### src/rtl/if_fetch_unit_pkg.sv
// Shared definitions for the instruction-fetch stage: FSM encodings and default constants.
package if_fetch_unit_pkg;

    typedef enum logic [1:0] {
        FS_FETCH = 2'd0,
        FS_HOLD  = 2'd1,
        FS_KILL  = 2'd2
    } fetch_state_e;

    localparam logic [31:0] DEFAULT_RESET_PC  = 32'h0000_3000;
    localparam logic [31:0] DEFAULT_NOP_INSTR = 32'h0000_0000;

endpackage

### src/rtl/if_fetch_unit_if_id_reg.sv
// IF/ID pipeline register: squash beats load, and load is blocked while ID holds.
module if_id_reg
    import if_fetch_unit_pkg::*;
#(
    parameter logic [31:0] NOP_INSTR = DEFAULT_NOP_INSTR
) (
    input  logic        clk,
    input  logic        rst,
    input  logic        load,
    input  logic        squash,
    input  logic        hold,
    input  logic [31:0] load_pc,
    input  logic [31:0] load_instr,
    output logic [31:0] pc,
    output logic [31:0] instr,
    output logic        valid
);

    // NOTE: sequential state uses non-blocking assignments so every flop samples pre-edge values.
    always_ff @(posedge clk or posedge rst) begin
        if (rst) begin
            pc    <= 32'h0;
            instr <= NOP_INSTR;
            valid <= 1'b0;
        end else if (squash) begin
            instr <= NOP_INSTR;
            valid <= 1'b0;
        end else if (load && !hold) begin
            pc    <= load_pc;
            instr <= load_instr;
            valid <= 1'b1;
        end
    end

endmodule

### src/rtl/if_fetch_unit.sv
// Instruction-fetch stage: owns the PC, drives the imem handshake and feeds the IF/ID register.
module if_fetch_unit
    import if_fetch_unit_pkg::*;
#(
    parameter logic [31:0] RESET_PC  = DEFAULT_RESET_PC,
    parameter logic [31:0] NOP_INSTR = DEFAULT_NOP_INSTR
) (
    input  logic        clk,
    input  logic        rst,
    input  logic [31:0] npc,
    input  logic        redirect,
    input  logic        id_stall,
    output logic        imem_req,
    output logic [31:0] imem_addr,
    input  logic [31:0] imem_rdata,
    input  logic        imem_ready,
    output logic [31:0] if_pc,
    output logic [31:0] id_pc,
    output logic [31:0] id_instr,
    output logic        id_valid
);

    fetch_state_e state_q, state_d;
    logic [31:0]  pc_q, pc_d;
    logic [31:0]  buf_q, buf_d;
    logic [31:0]  tgt_q, tgt_d;
    logic         id_acc, redir_ok;
    logic         load, squash;
    logic [31:0]  load_instr;

    assign id_acc    = !id_valid || !id_stall;
    assign redir_ok  = redirect && id_valid && !id_stall;
    assign if_pc     = pc_q;
    assign imem_addr = pc_q;

    always_ff @(posedge clk or posedge rst) begin
        if (rst) begin
            state_q <= FS_FETCH;
            pc_q    <= RESET_PC;
            buf_q   <= 32'h0;
            tgt_q   <= 32'h0;
        end else begin
            state_q <= state_d;
            pc_q    <= pc_d;
            buf_q   <= buf_d;
            tgt_q   <= tgt_d;
        end
    end

    // NOTE: every output of this block gets a default first, so no path can infer a latch.
    always_comb begin
        state_d    = state_q;
        pc_d       = pc_q;
        buf_d      = buf_q;
        tgt_d      = tgt_q;
        load       = 1'b0;
        squash     = 1'b0;
        load_instr = imem_rdata;
        imem_req   = !rst && (state_q != FS_HOLD);

        unique case (state_q)
            FS_FETCH: begin
                if (redir_ok) begin
                    squash = 1'b1;
                    if (imem_ready) begin
                        pc_d = npc;
                    end else begin
                        tgt_d   = npc;
                        state_d = FS_KILL;
                    end
                end else if (imem_ready) begin
                    if (id_acc) begin
                        load = 1'b1;
                        pc_d = npc;
                    end else begin
                        buf_d   = imem_rdata;
                        state_d = FS_HOLD;
                    end
                end
            end
            FS_HOLD: begin
                if (redir_ok) begin
                    squash  = 1'b1;
                    pc_d    = npc;
                    state_d = FS_FETCH;
                end else if (id_acc) begin
                    load       = 1'b1;
                    load_instr = buf_q;
                    pc_d       = npc;
                    state_d    = FS_FETCH;
                end
            end
            FS_KILL: begin
                // The wrong-path word is dropped; only the address change matters.
                if (imem_ready) begin
                    pc_d    = tgt_q;
                    state_d = FS_FETCH;
                end
            end
            default: state_d = FS_FETCH;
        endcase
    end

    if_id_reg #(
        .NOP_INSTR(NOP_INSTR)
    ) u_if_id_reg (
        .clk       (clk),
        .rst       (rst),
        .load      (load),
        .squash    (squash),
        .hold      (!id_acc),
        .load_pc   (pc_q),
        .load_instr(load_instr),
        .pc        (id_pc),
        .instr     (id_instr),
        .valid     (id_valid)
    );

endmodule
### config.mk
export PLATFORM = asap7
export DESIGN_NAME = if_fetch_unit
export DESIGN_NICKNAME = d
export VERILOG_FILES = /design/src/rtl/if_fetch_unit_pkg.sv /design/src/rtl/if_fetch_unit_if_id_reg.sv /design/src/rtl/if_fetch_unit.sv
export SDC_FILE = /design/constraint.sdc
export NUM_CORES = 1
export LEC_CHECK = 0
export ABC_CLOCK_PERIOD_IN_PS = 590
export BUFFER_PORTS_ARGS = -buffer_cell BUFx3_ASAP7_75t_R
export CAP_MARGIN = 20
export CORE_MARGIN = 0.5
export CORE_UTILIZATION = 35
export CORNER = BC
export DETAILED_ROUTE_END_ITERATION = 7
export SYNTH_ARGS = -nofsm -noshare
export SYNTH_HDL_FRONTEND = slang
export SYNTH_SLANG_ARGS = --single-unit
### constraint.sdc
# times in ps, capacitances in fF
create_clock -name clk -period 590 [get_ports clk]
set_input_delay 59 -clock clk [delete_from_list [all_inputs] [get_ports clk]]
set_output_delay 59 -clock clk [all_outputs]
set_load 0.5 [all_outputs]
# [After elaboration in Yosys (flattened, before gate mapping)]
# Cells that the tools add are included.
[word_totals] latchBits=0 out_inout_bits=130 ram_bits=0 rom_bits=0 inputBits=69 register_bits=163 memories=0
[op_classes] n_eq_ne=9 shifts=0 add_sub_neg=0 n_div=0 n_bitwise=3 n_reduce_logical=17 n_mul=0 n_lt_le_gt_ge=0 muxes=29
[op_table] op="$mux 32" count=11
[op_table] op="$pmux 32 s3" count=1
[op_table] op="$mux 2" count=7
[op_table] op="$ne 3x3->1 const B" count=4
[op_table] op="$reduce_and 3->1" count=3
[op_table] op="$mux 1" count=8
[op_table] op="$pmux 2 s3" count=1
[op_table] op="$reduce_and 5->1" count=1
[op_table] op="$logic_and 1x1->1" count=4
[op_table] op="$ne 2x2->1 const B" count=2
[op_table] op="$logic_not 1->1" count=3
[op_table] op="$not 1->1" count=3
[op_table] op="$reduce_bool 3->1" count=1
[op_table] op="$eq 2x1->1 const B" count=1
[op_table] op="$eq 2x2->1 const B" count=1
[op_table] op="$logic_not 2->1" count=1
[op_table] op="$ne 2x1->1 const B" count=1
[op_table] op="$pmux 1 s2" count=1
[op_table] op="$reduce_and 2->1" count=1
[op_table] op="$reduce_bool 2->1" count=1
[op_table] op="$reduce_or 2->1" count=1
[op_table] op="$logic_or 1x1->1" count=1

# [Logic depth before layout (Yosys ltp)]
# Gate-level depths: netlist of the first run.
[depth] word_depth=9 mapped_depth=7 mapped_depth_nobuf=4

# [Hierarchy]
# A second synthesis of the first run with hierarchy kept.
[unflattened] hier_cells=866 area_unflattened_um2=122.078
[by_module_without_submodules] module="if_fetch_unit" cells_each=575 instances=1 area_per_inst_um2=78.513
[by_module_without_submodules] module="if_id_reg" cells_each=291 instances=1 area_per_inst_um2=43.565

# [Worst setup path before layout of the first run]
# No wires, ideal clock.
[synth_path] kind="input to output" start="input port rst" end="output port imem_req" required_ps=531.0 arrival_time_ps=459.9 stages=2 slack_ps=71.1 path_cell_list="INVx1 -> OA21x2"
[synth_between] elab_chain_len=2
[synth_lines] element="start: declaration" line_no="if_fetch_unit.sv:9" rtl="input logic rst,"
[synth_lines] element="$logic_not 1->1 (no source line)"
[synth_lines] element="$logic_and 1x1->1" line_no="if_fetch_unit.sv:59" rtl="imem_req = !rst && (state_q != FS_HOLD);"
[synth_lines] element="end: declaration" line_no="if_fetch_unit.sv:13" rtl="output logic imem_req,"
# Every way passes these cells.

# [Final worst setup path of the first run]
[layout_path] start="register state_q[1]" end="register tgt_q[17]"
[layout_between] elab_chain_len=2
[layout_lines] element="start: declaration" line_no="if_fetch_unit.sv:23" rtl="fetch_state_e state_q, state_d;"
[layout_lines] element="start signal: assignment" line_no="if_fetch_unit.sv:43" rtl="state_q <= state_d;"
[layout_lines] element="$logic_not 2->1" line_no="if_fetch_unit.sv:61" rtl="unique case (state_q)"
[layout_lines] element="$reduce_and 3->1 (no source line)"
[layout_lines] element="end signal: assignment" line_no="if_fetch_unit.sv:46" rtl="tgt_q <= tgt_d;"
[layout_lines] element="end: declaration" line_no="if_fetch_unit.sv:26" rtl="logic [31:0] tgt_q, tgt_d;"
# Every way passes these cells.
# A chain may end at the register's enable or synchronous reset.

==> impl_metrics.ini, run 1 <==
[floorplan]
rows = 72
num_io_pins = 199
start_util_pct = 35.3
die_h_um = 20.5
dieArea_um2 = 421
coreArea_um2 = 378
die_x_um = 20.5

[clock_network]
clock_latency_ps = 64
cts_hold_buffers = 0
cts_buffers = 17
cts.repair.resized = 0
htreeDepth = 4
clockBufferDepth = 2
postCtsSetupRepairBufs = 0
clkTransAtPathRegs_ps = 15
cts_sinks = 163
clock-root-buffer = BUFx4
cts_tree = done

[detailed_routing]
route.m3.wl_mm = 1.49
drt-total-wl_mm = 3.13
post_drt_wl_per_cell_um = 2.23
routed-wl-m4_um = 304
drc_errors = 0
drt-m2-wl_mm = 1.27
viasPerCell = 7.18
ant_nets = 0
drt_pass1_iterations = 3
vias = 10100
drtIter0Drc = 215

[global_route]
grt_max_degree = 120
grt-ovfl-total = 0
track_usage_pct = 8.97
grt_pass1_vias = 9291
grt_pass1_wl_mm = 4.88

[pwr]
p_clk_share_pct = 15.9
p_per_area_nw_per_um2 = 14900
power.net_switching_mw = 0.790
leakagePower_nw = 73.0
p_int_mw = 1.58
sw_frac_of_total_pct = 33.4
pwr-share-comb_pct = 48.3
ir_worst_vdd_uv = 4040
p_seq_share_pct = 35.8

[logic_synthesis]
synth_area_leaders = DFFASRHQNx1, OA21x2, AO21x1, BUFx2, INVx1
synth_area_per_cell_um2 = 0.136
yosysTopAreaCellShare_pct = 46.3
syn_area_um2 = 133
synth-seq-cells = 163
yosysWarnings = 1
synth_top_cell_by_area = DFFASRHQNx1
syn_inst = 983
synth.distinct_cells = 27
seq_area_frac_synth_pct = 46.3

[worst_setup_path]
start_kind = register
crit_arrival_ps = 496
cp.required_ps = 649
crit_type = register to register
critPathCaptureType = register
cp_max_fo = 34

[finish]
final_cell_mix = BUFx3, INVx1, DFFASRHQNx1, TIEHIx1, OA21x2
final_nets = 1320
drive_above_1_share_pct = 32.5
final_common_cell = BUFx3
areaGrowthSynthToFinish_pct = 18.8
nFillCells = 1956
antenna_cells = 0
fin_area_um2 = 159
stdcell_count = 1407

[sta]
grt_setup_unrepaired = no
worst_pin_slew_ps = 259
worst_slack_ps = 153
finClkSkew_ps = 4.48
min_period_ps = 437
fin_crit_sh_pct = 74.1
relSlewSlack_pct = 19.2
hold_violations = 0
fmax_ghz = 2.29
setup_viol = 0
fin_setup_tns_ps = 0
drv_slew = 0

[place]
dp_hpwl_mm = 1.93
finalWeightedCongestion = 0.542
port_buffers = 198
placed_area_um2 = 154
dp_cells = 1376
place_ws_ps = 165

[status]
status = finished clean

[min_path]
hp-class = input pin to register

[run]
max_cap_violations = 0
[stage by stage]
stage               hold WS, ps  utilization (%)  power (mW)
finish                     7.60             42.0        2.37
global route               2.67             42.0        2.45
CTS                        4.83             42.0        2.38
detailed placement         46.9             40.6        2.00
global placement           46.5             40.6        1.99
floorplan                  45.4                -        1.72
[synthesized netlist by cell type]
library cell / count
OR4x1: 32
INVx1: 165
AO21x1: 118
BUFx4f: 1
OR2x2: 33
AND3x1: 32
AND2x2: 3
TIEHIx1: 1
AO31x2: 1
INVx4: 1
OR3x1: 48
OAI21x1: 14
OA211x2: 1
INVx2: 1
AO32x1: 32
OA31x2: 1
NOR2x1: 1
BUFx6f: 5
AND4x1: 1
BUFx3: 12
NAND2x1: 35
BUFx2: 101
OA21x2: 129
DFFASRHQNx1: 163
INVx3: 1
AOI221x1: 33
AOI21x1: 18
[path summary, 6_finish.rpt]
kind / cells after the start / from / slack (ps) / to
max: 4 / state_q[1] / 153 / tgt_q[17]
min: 3 / npc[31] / 8 / tgt_q[31]
max reg2reg: 4 / state_q[1] / 153 / tgt_q[17]
min reg2reg: 2 / if_pc[3] / 45 / u_if_id_reg.pc[3]
max in group asynchronous: 3 / rst / 408 / if_pc[13]
min in group asynchronous: 2 / rst / 8 / u_if_id_reg.pc[31]
[cells by family (layout without fill, tap and decap cells)]
logic type / count (synthesis) / after routing / share of synthesized area, %
compound gates: 347 / 347 / 28.7
buf+inv: 287 / 405 / 12.5
flops: 163 / 163 / 46.3
other cells: 1 / 163 / 0.0328
simple gates: 185 / 185 / 12.5
[power by group through the flow]
stage / clock network [mW] / logic [mW] / registers [mW]
after CTS: 0.383 / 1.15 / 0.847
final: 0.375 / 1.14 / 0.847
after global routing: 0.395 / 1.20 / 0.858
after floorplan: 0 / 0.888 / 0.835
after detailed placement: 0 / 1.14 / 0.854
after global placement: 0 / 1.14 / 0.856
[layout make-up]
class	count	area [um^2]	area share [%]
Sequential cell	163	61.8	39.0
Clock buffer	24	4.45	2.80
Inverter	168	7.48	4.72
Clock inverter	7	0.554	0.349
Tap cell	144	4.20	2.65
Tie cell	163	7.13	4.50
Timing Repair Buffer	206	18.1	11.4
Multi-Input combinational cell	532	54.9	34.6
[metal layers]
metal	track usage [%]	up-vias	share of wire, %
M7	0	-	0
M4	3.14	117	9.7
M5	2.08	0	2.3
M6	0	0	0
M2	21.6	5711	41
M3	17.3	602	48
M1	-	3670	-
[sequential cells by signal (all words and copies together) (netlist names)]
| register | flops |
|---|---|
| u_if_id_reg.pc | 32 |
| u_if_id_reg.instr | 32 |
| buf_q | 32 |
| if_pc | 32 |
| u_if_id_reg.valid | 1 |
| tgt_q | 32 |
| state_q | 2 |
[critical path: stages, from the launching register on]
cell,delay (ps)
DFFASRHQNx1,82
INVx2,55
OR3x1,88
NOR2x1,129
OA21x2,46
Note: power is estimated with default switching activity, not from simulation.
==> run 2, diff against run 1 <==
- ABC_AREA: unset -> 1
- ABC_CLOCK_PERIOD_IN_PS: 590 -> 350
- clock period: 590 -> 350 ps (I/O delays scaled with it)
==> impl_metrics.ini, run 2 <==
[floorplan]
dieArea_um2 = 432
die_x_um = 20.8
die_h_um = 20.8
rows = 73
coreArea_um2 = 388
start_util_pct = 35.3
num_io_pins = 199

[status]
status = finished with violations
violations = max-slew violations, negative setup slack

[logic_synthesis]
seq_area_frac_synth_pct = 45.1
synth_area_leaders = DFFASRHQNx1, NAND2x1, OAI21x1, NOR2x1, INVx1
synth_fa_ha_area_share_pct = 0
synth_comb_area_leader = simple AND/OR/NAND/NOR gates
synth_most_common_cell = NAND2x1
yosysTopAreaCellShare_pct = 45.1
synth-seq-cells = 163
yosys.area_share.simple_pct = 29.8
synth_area_per_cell_um2 = 0.134
synthArstFlopShare_pct = 100
syn_inst = 1023
synth_xor_area_share_pct = 0
synth.distinct_cells = 23
yosysWarnings = 1
synth_top_cell_by_area = DFFASRHQNx1
synthFlopType = DFFASRHQNx1
synth_compound_area_share_pct = 15.3
synthTopCellsByCount = NAND2x1, DFFASRHQNx1, INVx1
syn_area_um2 = 137

[detailed_routing]
routed-wl-m4_um = 168
ant_nets = 0
drt_pass1_iterations = 3
route.m3.wl_mm = 1.37
drt-m2-wl_mm = 1.10
viasPerCell = 6.12
drt-total-wl_mm = 2.76
post_drt_wl_per_cell_um = 1.74
drtIter0Drc = 207
drc_errors = 0
vias = 9716

[worst_setup_path]
critPathCaptureType = register
crit_arrival_ps = 426
worst_path_largest_cell_delay_ps = 71
timing.rr.end = u_if_id_reg.pc[27]
rrSetupSlack_ps = -25
start_kind = register
slowest_stage = DFFASRHQNx1
crit_buf_inv = 1
r2r_cells = 6
cp_top_family = simple AND/OR/NAND/NOR gates
cp.depth = 6
critPathCapture = u_if_id_reg.pc[27]
cp.required_ps = 401
r2r_start = u_if_id_reg.valid
crit_start = u_if_id_reg.valid
cp_cell_sequence = NOR3x2 > NOR2x1 > AOI21x1 > BUFx24 > NAND2x1 > OAI21x1
cp_max_fo = 96
crit_type = register to register

[sta]
worst_slack_ps = -25.3
grt_setup_unrepaired = no
finClkSkew_ps = 7.10
holdWs_ps = 2.60
fin_crit_sh_pct = 107
worst_pin_slew_ps = 360
relSlewSlack_pct = -12.4
drv_slew = 29
fmax_ghz = 2.66
min_period_ps = 375
hold_violations = 0
fin_setup_tns_ps = -266
setup_viol = 15

[finish]
final_nets = 1498
nFillCells = 2061
antenna_cells = 0
drive_above_1_share_pct = 27.6
final_common_cell = NAND2x1
multi_input_area_um2 = 61.8
final_cell_mix = NAND2x1, BUFx3, DFFASRHQNx1, TIEHIx1, INVx1
fin_util_pct = 44.7
ff_latch_area_um2 = 61.8
areaGrowthSynthToFinish_pct = 26.7

[min_path]
hp-class = input pin to asynchronous set/reset pin

[pwr]
power.net_switching_mw = 1.50
p_seq_share_pct = 35.6
pwr-share-comb_pct = 47.9
ir_worst_vdd_uv = 7480
p_clk_share_pct = 16.5
p_per_area_nw_per_um2 = 22100
sw_frac_of_total_pct = 39.0
leakagePower_nw = 85.7
p_int_mw = 2.34

[clock_network]
clockBufferDepth = 2
clock-root-buffer = BUFx4
cts_buffers = 17
cts_tree = done
cts.repair.resized = 0
htreeDepth = 4
cts_sinks = 163
clock_latency_ps = 68
clkTransAtPathRegs_ps = 13

[global_route]
grt-ovfl-total = 0
grt_max_degree = 97
track_usage_pct = 7.93
grt_pass1_wl_mm = 4.40
grt_pass1_vias = 9055

[place]
finalWeightedCongestion = 0.525
port_buffers = 198
dp_hpwl_mm = 1.85
place_ws_ps = 96.5

[run]
max_cap_violations = 0
-- run 2: tightest hold or removal path, delay by kind of cell --
kind                   cells  cell delay, ps
buffers and inverters      3              53
-- run 2: area by class of cell --
| class | count | share of cell area [%] |
|---|---|---|
| clock inverters | 12 | 1.02 |
| flip-flops and latches | 163 | 35.6 |
| clock buffers | 20 | 2.22 |
| well taps | 146 | 2.45 |
| multi-input cells | 632 | 35.6 |
| repair buffers | 315 | 15.5 |
| inverters | 137 | 3.54 |
| tie cells | 163 | 4.11 |
-- run 2: cell families (layout without fill, tap and decap cells) --
family / after synthesis / count (layout)
buffers and inverters: 227 / 484
and+or+nand+nor: 433 / 433
DFF: 163 / 163
other: 1 / 163
AOI/OAI and AO/OA: 199 / 199
-- run 2: how the worst min path moves through the flow --
| stage | from | to | slack (ps) | depth (start not counted) |
|---|---|---|---|---|
| 2_1_floorplan | npc[0] | tgt_q[0] | 40 | 1 |
| 3_3_place_gp | if_pc[3] | u_if_id_reg.pc[3] | 43 | 1 |
| 3_5_place_dp | if_pc[23] | u_if_id_reg.pc[23] | 43 | 1 |
| 4_1_cts | imem_rdata[29] | u_if_id_reg.instr[29] | 0.2 | 6 |
| 5_1_grt | imem_rdata[29] | u_if_id_reg.instr[29] | 0.01 | 6 |
| 6_report | rst | tgt_q[21] | 3 | 3 |
-- run 2: routing by layer --
layer / track usage [%] / share of wire [%] / vias to the layer above
M5: 2.80 / 4.5 / 2
M7: 0 / 0 / -
M4: 2.26 / 6.1 / 154
M3: 16.0 / 50 / 411
M1: - / - / 3736
M2: 17.8 / 40 / 5413
M6: 0 / 0 / 0
-- run 2: what timing repair did --
action,in CTS,in global routing
hold buffers,97,2
hold endpoints to repair,151,2
setup endpoints to repair,0,0
setup buffers,0,0
-- run 2: through the flow --
stage          power (mW)  cells  cell area [um^2]
2_1_floorplan        2.73   1185               144
3_3_place_gp         3.17   1457               161
3_5_place_dp         3.19   1457               161
4_1_cts              3.85   1586               173
5_1_grt              3.98   1588               174
6_report             3.84   1588               174
-- run 2: power by group through the flow --
stage               Combinational, mW  Sequential (mW)  Clock (mW)
CTS                              1.84             1.37       0.644
floorplan                        1.37             1.35           0
detailed placement               1.80             1.39           0
finish                           1.84             1.37       0.632
global route                     1.92             1.39       0.666
global placement                 1.79             1.38           0
==> run 3, diff against run 2 <==
- CORE_ASPECT_RATIO: unset -> 1.25
==> impl_metrics.ini, run 3 (synthesis results as in run 2) <==
[clock_network]
clockBufferDepth = 2
clock_latency_ps = 62
clock-root-buffer = BUFx8
cts_tree = done
cts_sinks = 163
cts_buffers = 17
htreeDepth = 4
clkTransAtPathRegs_ps = 15
postCtsSetupRepairBufs = 0

[place]
place_ws_ps = 86.4
dp_cells = 1474
finalWeightedCongestion = 0.538
dp_hpwl_mm = 1.94
port_buffers = 198

[sta]
fin_setup_tns_ps = 0
fmax_ghz = 3.39
grt_setup_unrepaired = no
min_period_ps = 295
fin_crit_sh_pct = 84.3
drv_slew = 0
relSlewSlack_pct = 36.6
hold_violations = 0
finClkSkew_ps = 5.92
worst_pin_slew_ps = 203
setup_viol = 0
worst_slack_ps = 54.8

[pwr]
total_power_mw = 4.02
p_per_area_nw_per_um2 = 22900
leakagePower_nw = 87.1
ir_worst_vdd_uv = 6860

[floorplan]
die_h_um = 23.1
num_io_pins = 199
rows = 81
coreArea_um2 = 386
dieArea_um2 = 432
die_x_um = 18.7
start_util_pct = 35.5

[detailed_routing]
vias = 9580
drtIter0Drc = 198
drt_pass1_iterations = 3
routed-wl-m4_um = 199
drt-total-wl_mm = 2.83
route.m3.wl_mm = 1.38
drt-m2-wl_mm = 1.13
ant_nets = 0
post_drt_wl_per_cell_um = 1.76
drc_errors = 0
viasPerCell = 5.98

[worst_setup_path]
critPathCaptureType = output pin
slowest_stage = DFFASRHQNx1
cp_cell_sequence = INVx2 > NAND2x2 > BUFx3 > AND2x2 > BUFx3
cp.required_ps = 315
cpMostUsedCell = BUFx3
start_kind = register
worst_path_largest_cell_delay_ps = 54
crit_type = register to output pin
cp_top_family = buffers and inverters
crit_buf_inv = 3
cp_max_fo = 20
crit_arrival_ps = 260

[min_path]
hp-class = input pin to asynchronous set/reset pin

[finish]
final_common_cell = NAND2x1
ff_latch_area_um2 = 61.8
antenna_cells = 0
multi_input_area_um2 = 61.8
fin_util_pct = 45.3
final_nets = 1496
stdcell_count = 1602
areaGrowthSynthToFinish_pct = 27.7
nFillCells = 2048
drive_above_1_share_pct = 27.5
final_cell_mix = NAND2x1, BUFx3, DFFASRHQNx1, TIEHIx1, INVx1

[global_route]
track_usage_pct = 8.20
grt_max_degree = 64
grt-ovfl-total = 0
grt_pass1_wl_mm = 4.48
grt_pass1_vias = 9086

[status]
status = finished clean

[run]
max_cap_violations = 0
-- run 3: cell count changes in the layout (fill, tap and decap cells not counted) --
cell | previous run | this run
INVx4 | 3 | 4
BUFx10 | 16 | 0
INVx5 | 3 | 2
BUFx2 | 100 | 98
BUFx3 | 208 | 211
BUFx24 | 1 | 0
CKINVDCx5p33 | 2 | 1
BUFx16f | 0 | 16
CKINVDCx6p67 | 1 | 0
BUFx6f | 7 | 6
BUFx4 | 1 | 0
BUFx8 | 1 | 3
-- run 3: final timing paths --
kind                       startpoint  slack (ps)                  to  cells after the start
setup / recovery           state_q[0]          55            imem_req                      5
hold / removal                    rst         0.7  u_if_id_reg.pc[12]                      3
setup reg to reg           state_q[0]          79   u_if_id_reg.pc[8]                      7
hold reg to reg             if_pc[10]          39  u_if_id_reg.pc[10]                      1
max in group asynchronous         rst         260           buf_q[16]                      4
min in group clk              npc[31]           5           tgt_q[31]                      3
-- run 3: worst min-delay path, cell delays in order --
cell and delay (ps):
BUFx2 11, BUFx3 12, INVx3 19
-- run 3: cell type report --
class                      instances  area share (%)
timing repair buffer             313            15.0
sequential                       163            35.3
clock inverter                    10           0.616
multi-input combinational        632            35.3
inverter                         137            3.51
clock buffer                      22            3.45
tie                              163            4.07
tap                              162            2.70
-- run 3: report_power, final --
| group | switching (mW) | total (mW) | internal [mW] |
|---|---|---|---|
| logic | 0.961 | 1.82 | 0.855 |
| registers | 0.239 | 1.37 | 1.13 |
| clock network | 0.325 | 0.829 | 0.505 |
| total | 1.52 | 4.02 | 2.49 |
-- run 3: timing repair --
item,in CTS,in global routing
endpoints found under the setup margin,0,0
hold endpoints to repair,116,0
hold buffers,96,0
resized for setup,0,0
-- run 3: per-stage QoR --
step	hold WS [ps]	cell area, um^2
global placement	42.5	161
detailed placement	42.8	161
floorplan	39.9	144
CTS	0.0204	175
global route	0.715	175
finish	0.675	175
-- run 3: routing by layer --
metal  part of all wire, %  vias to the layer above  track usage (%)
M1                       -                     3732                -
M2                      40                     5306             18.8
M3                      49                      428             16.3
M4                     7.0                      114             2.25
M5                     4.1                        0             2.98
M6                       0                        0                0
M7                       0                        -                0
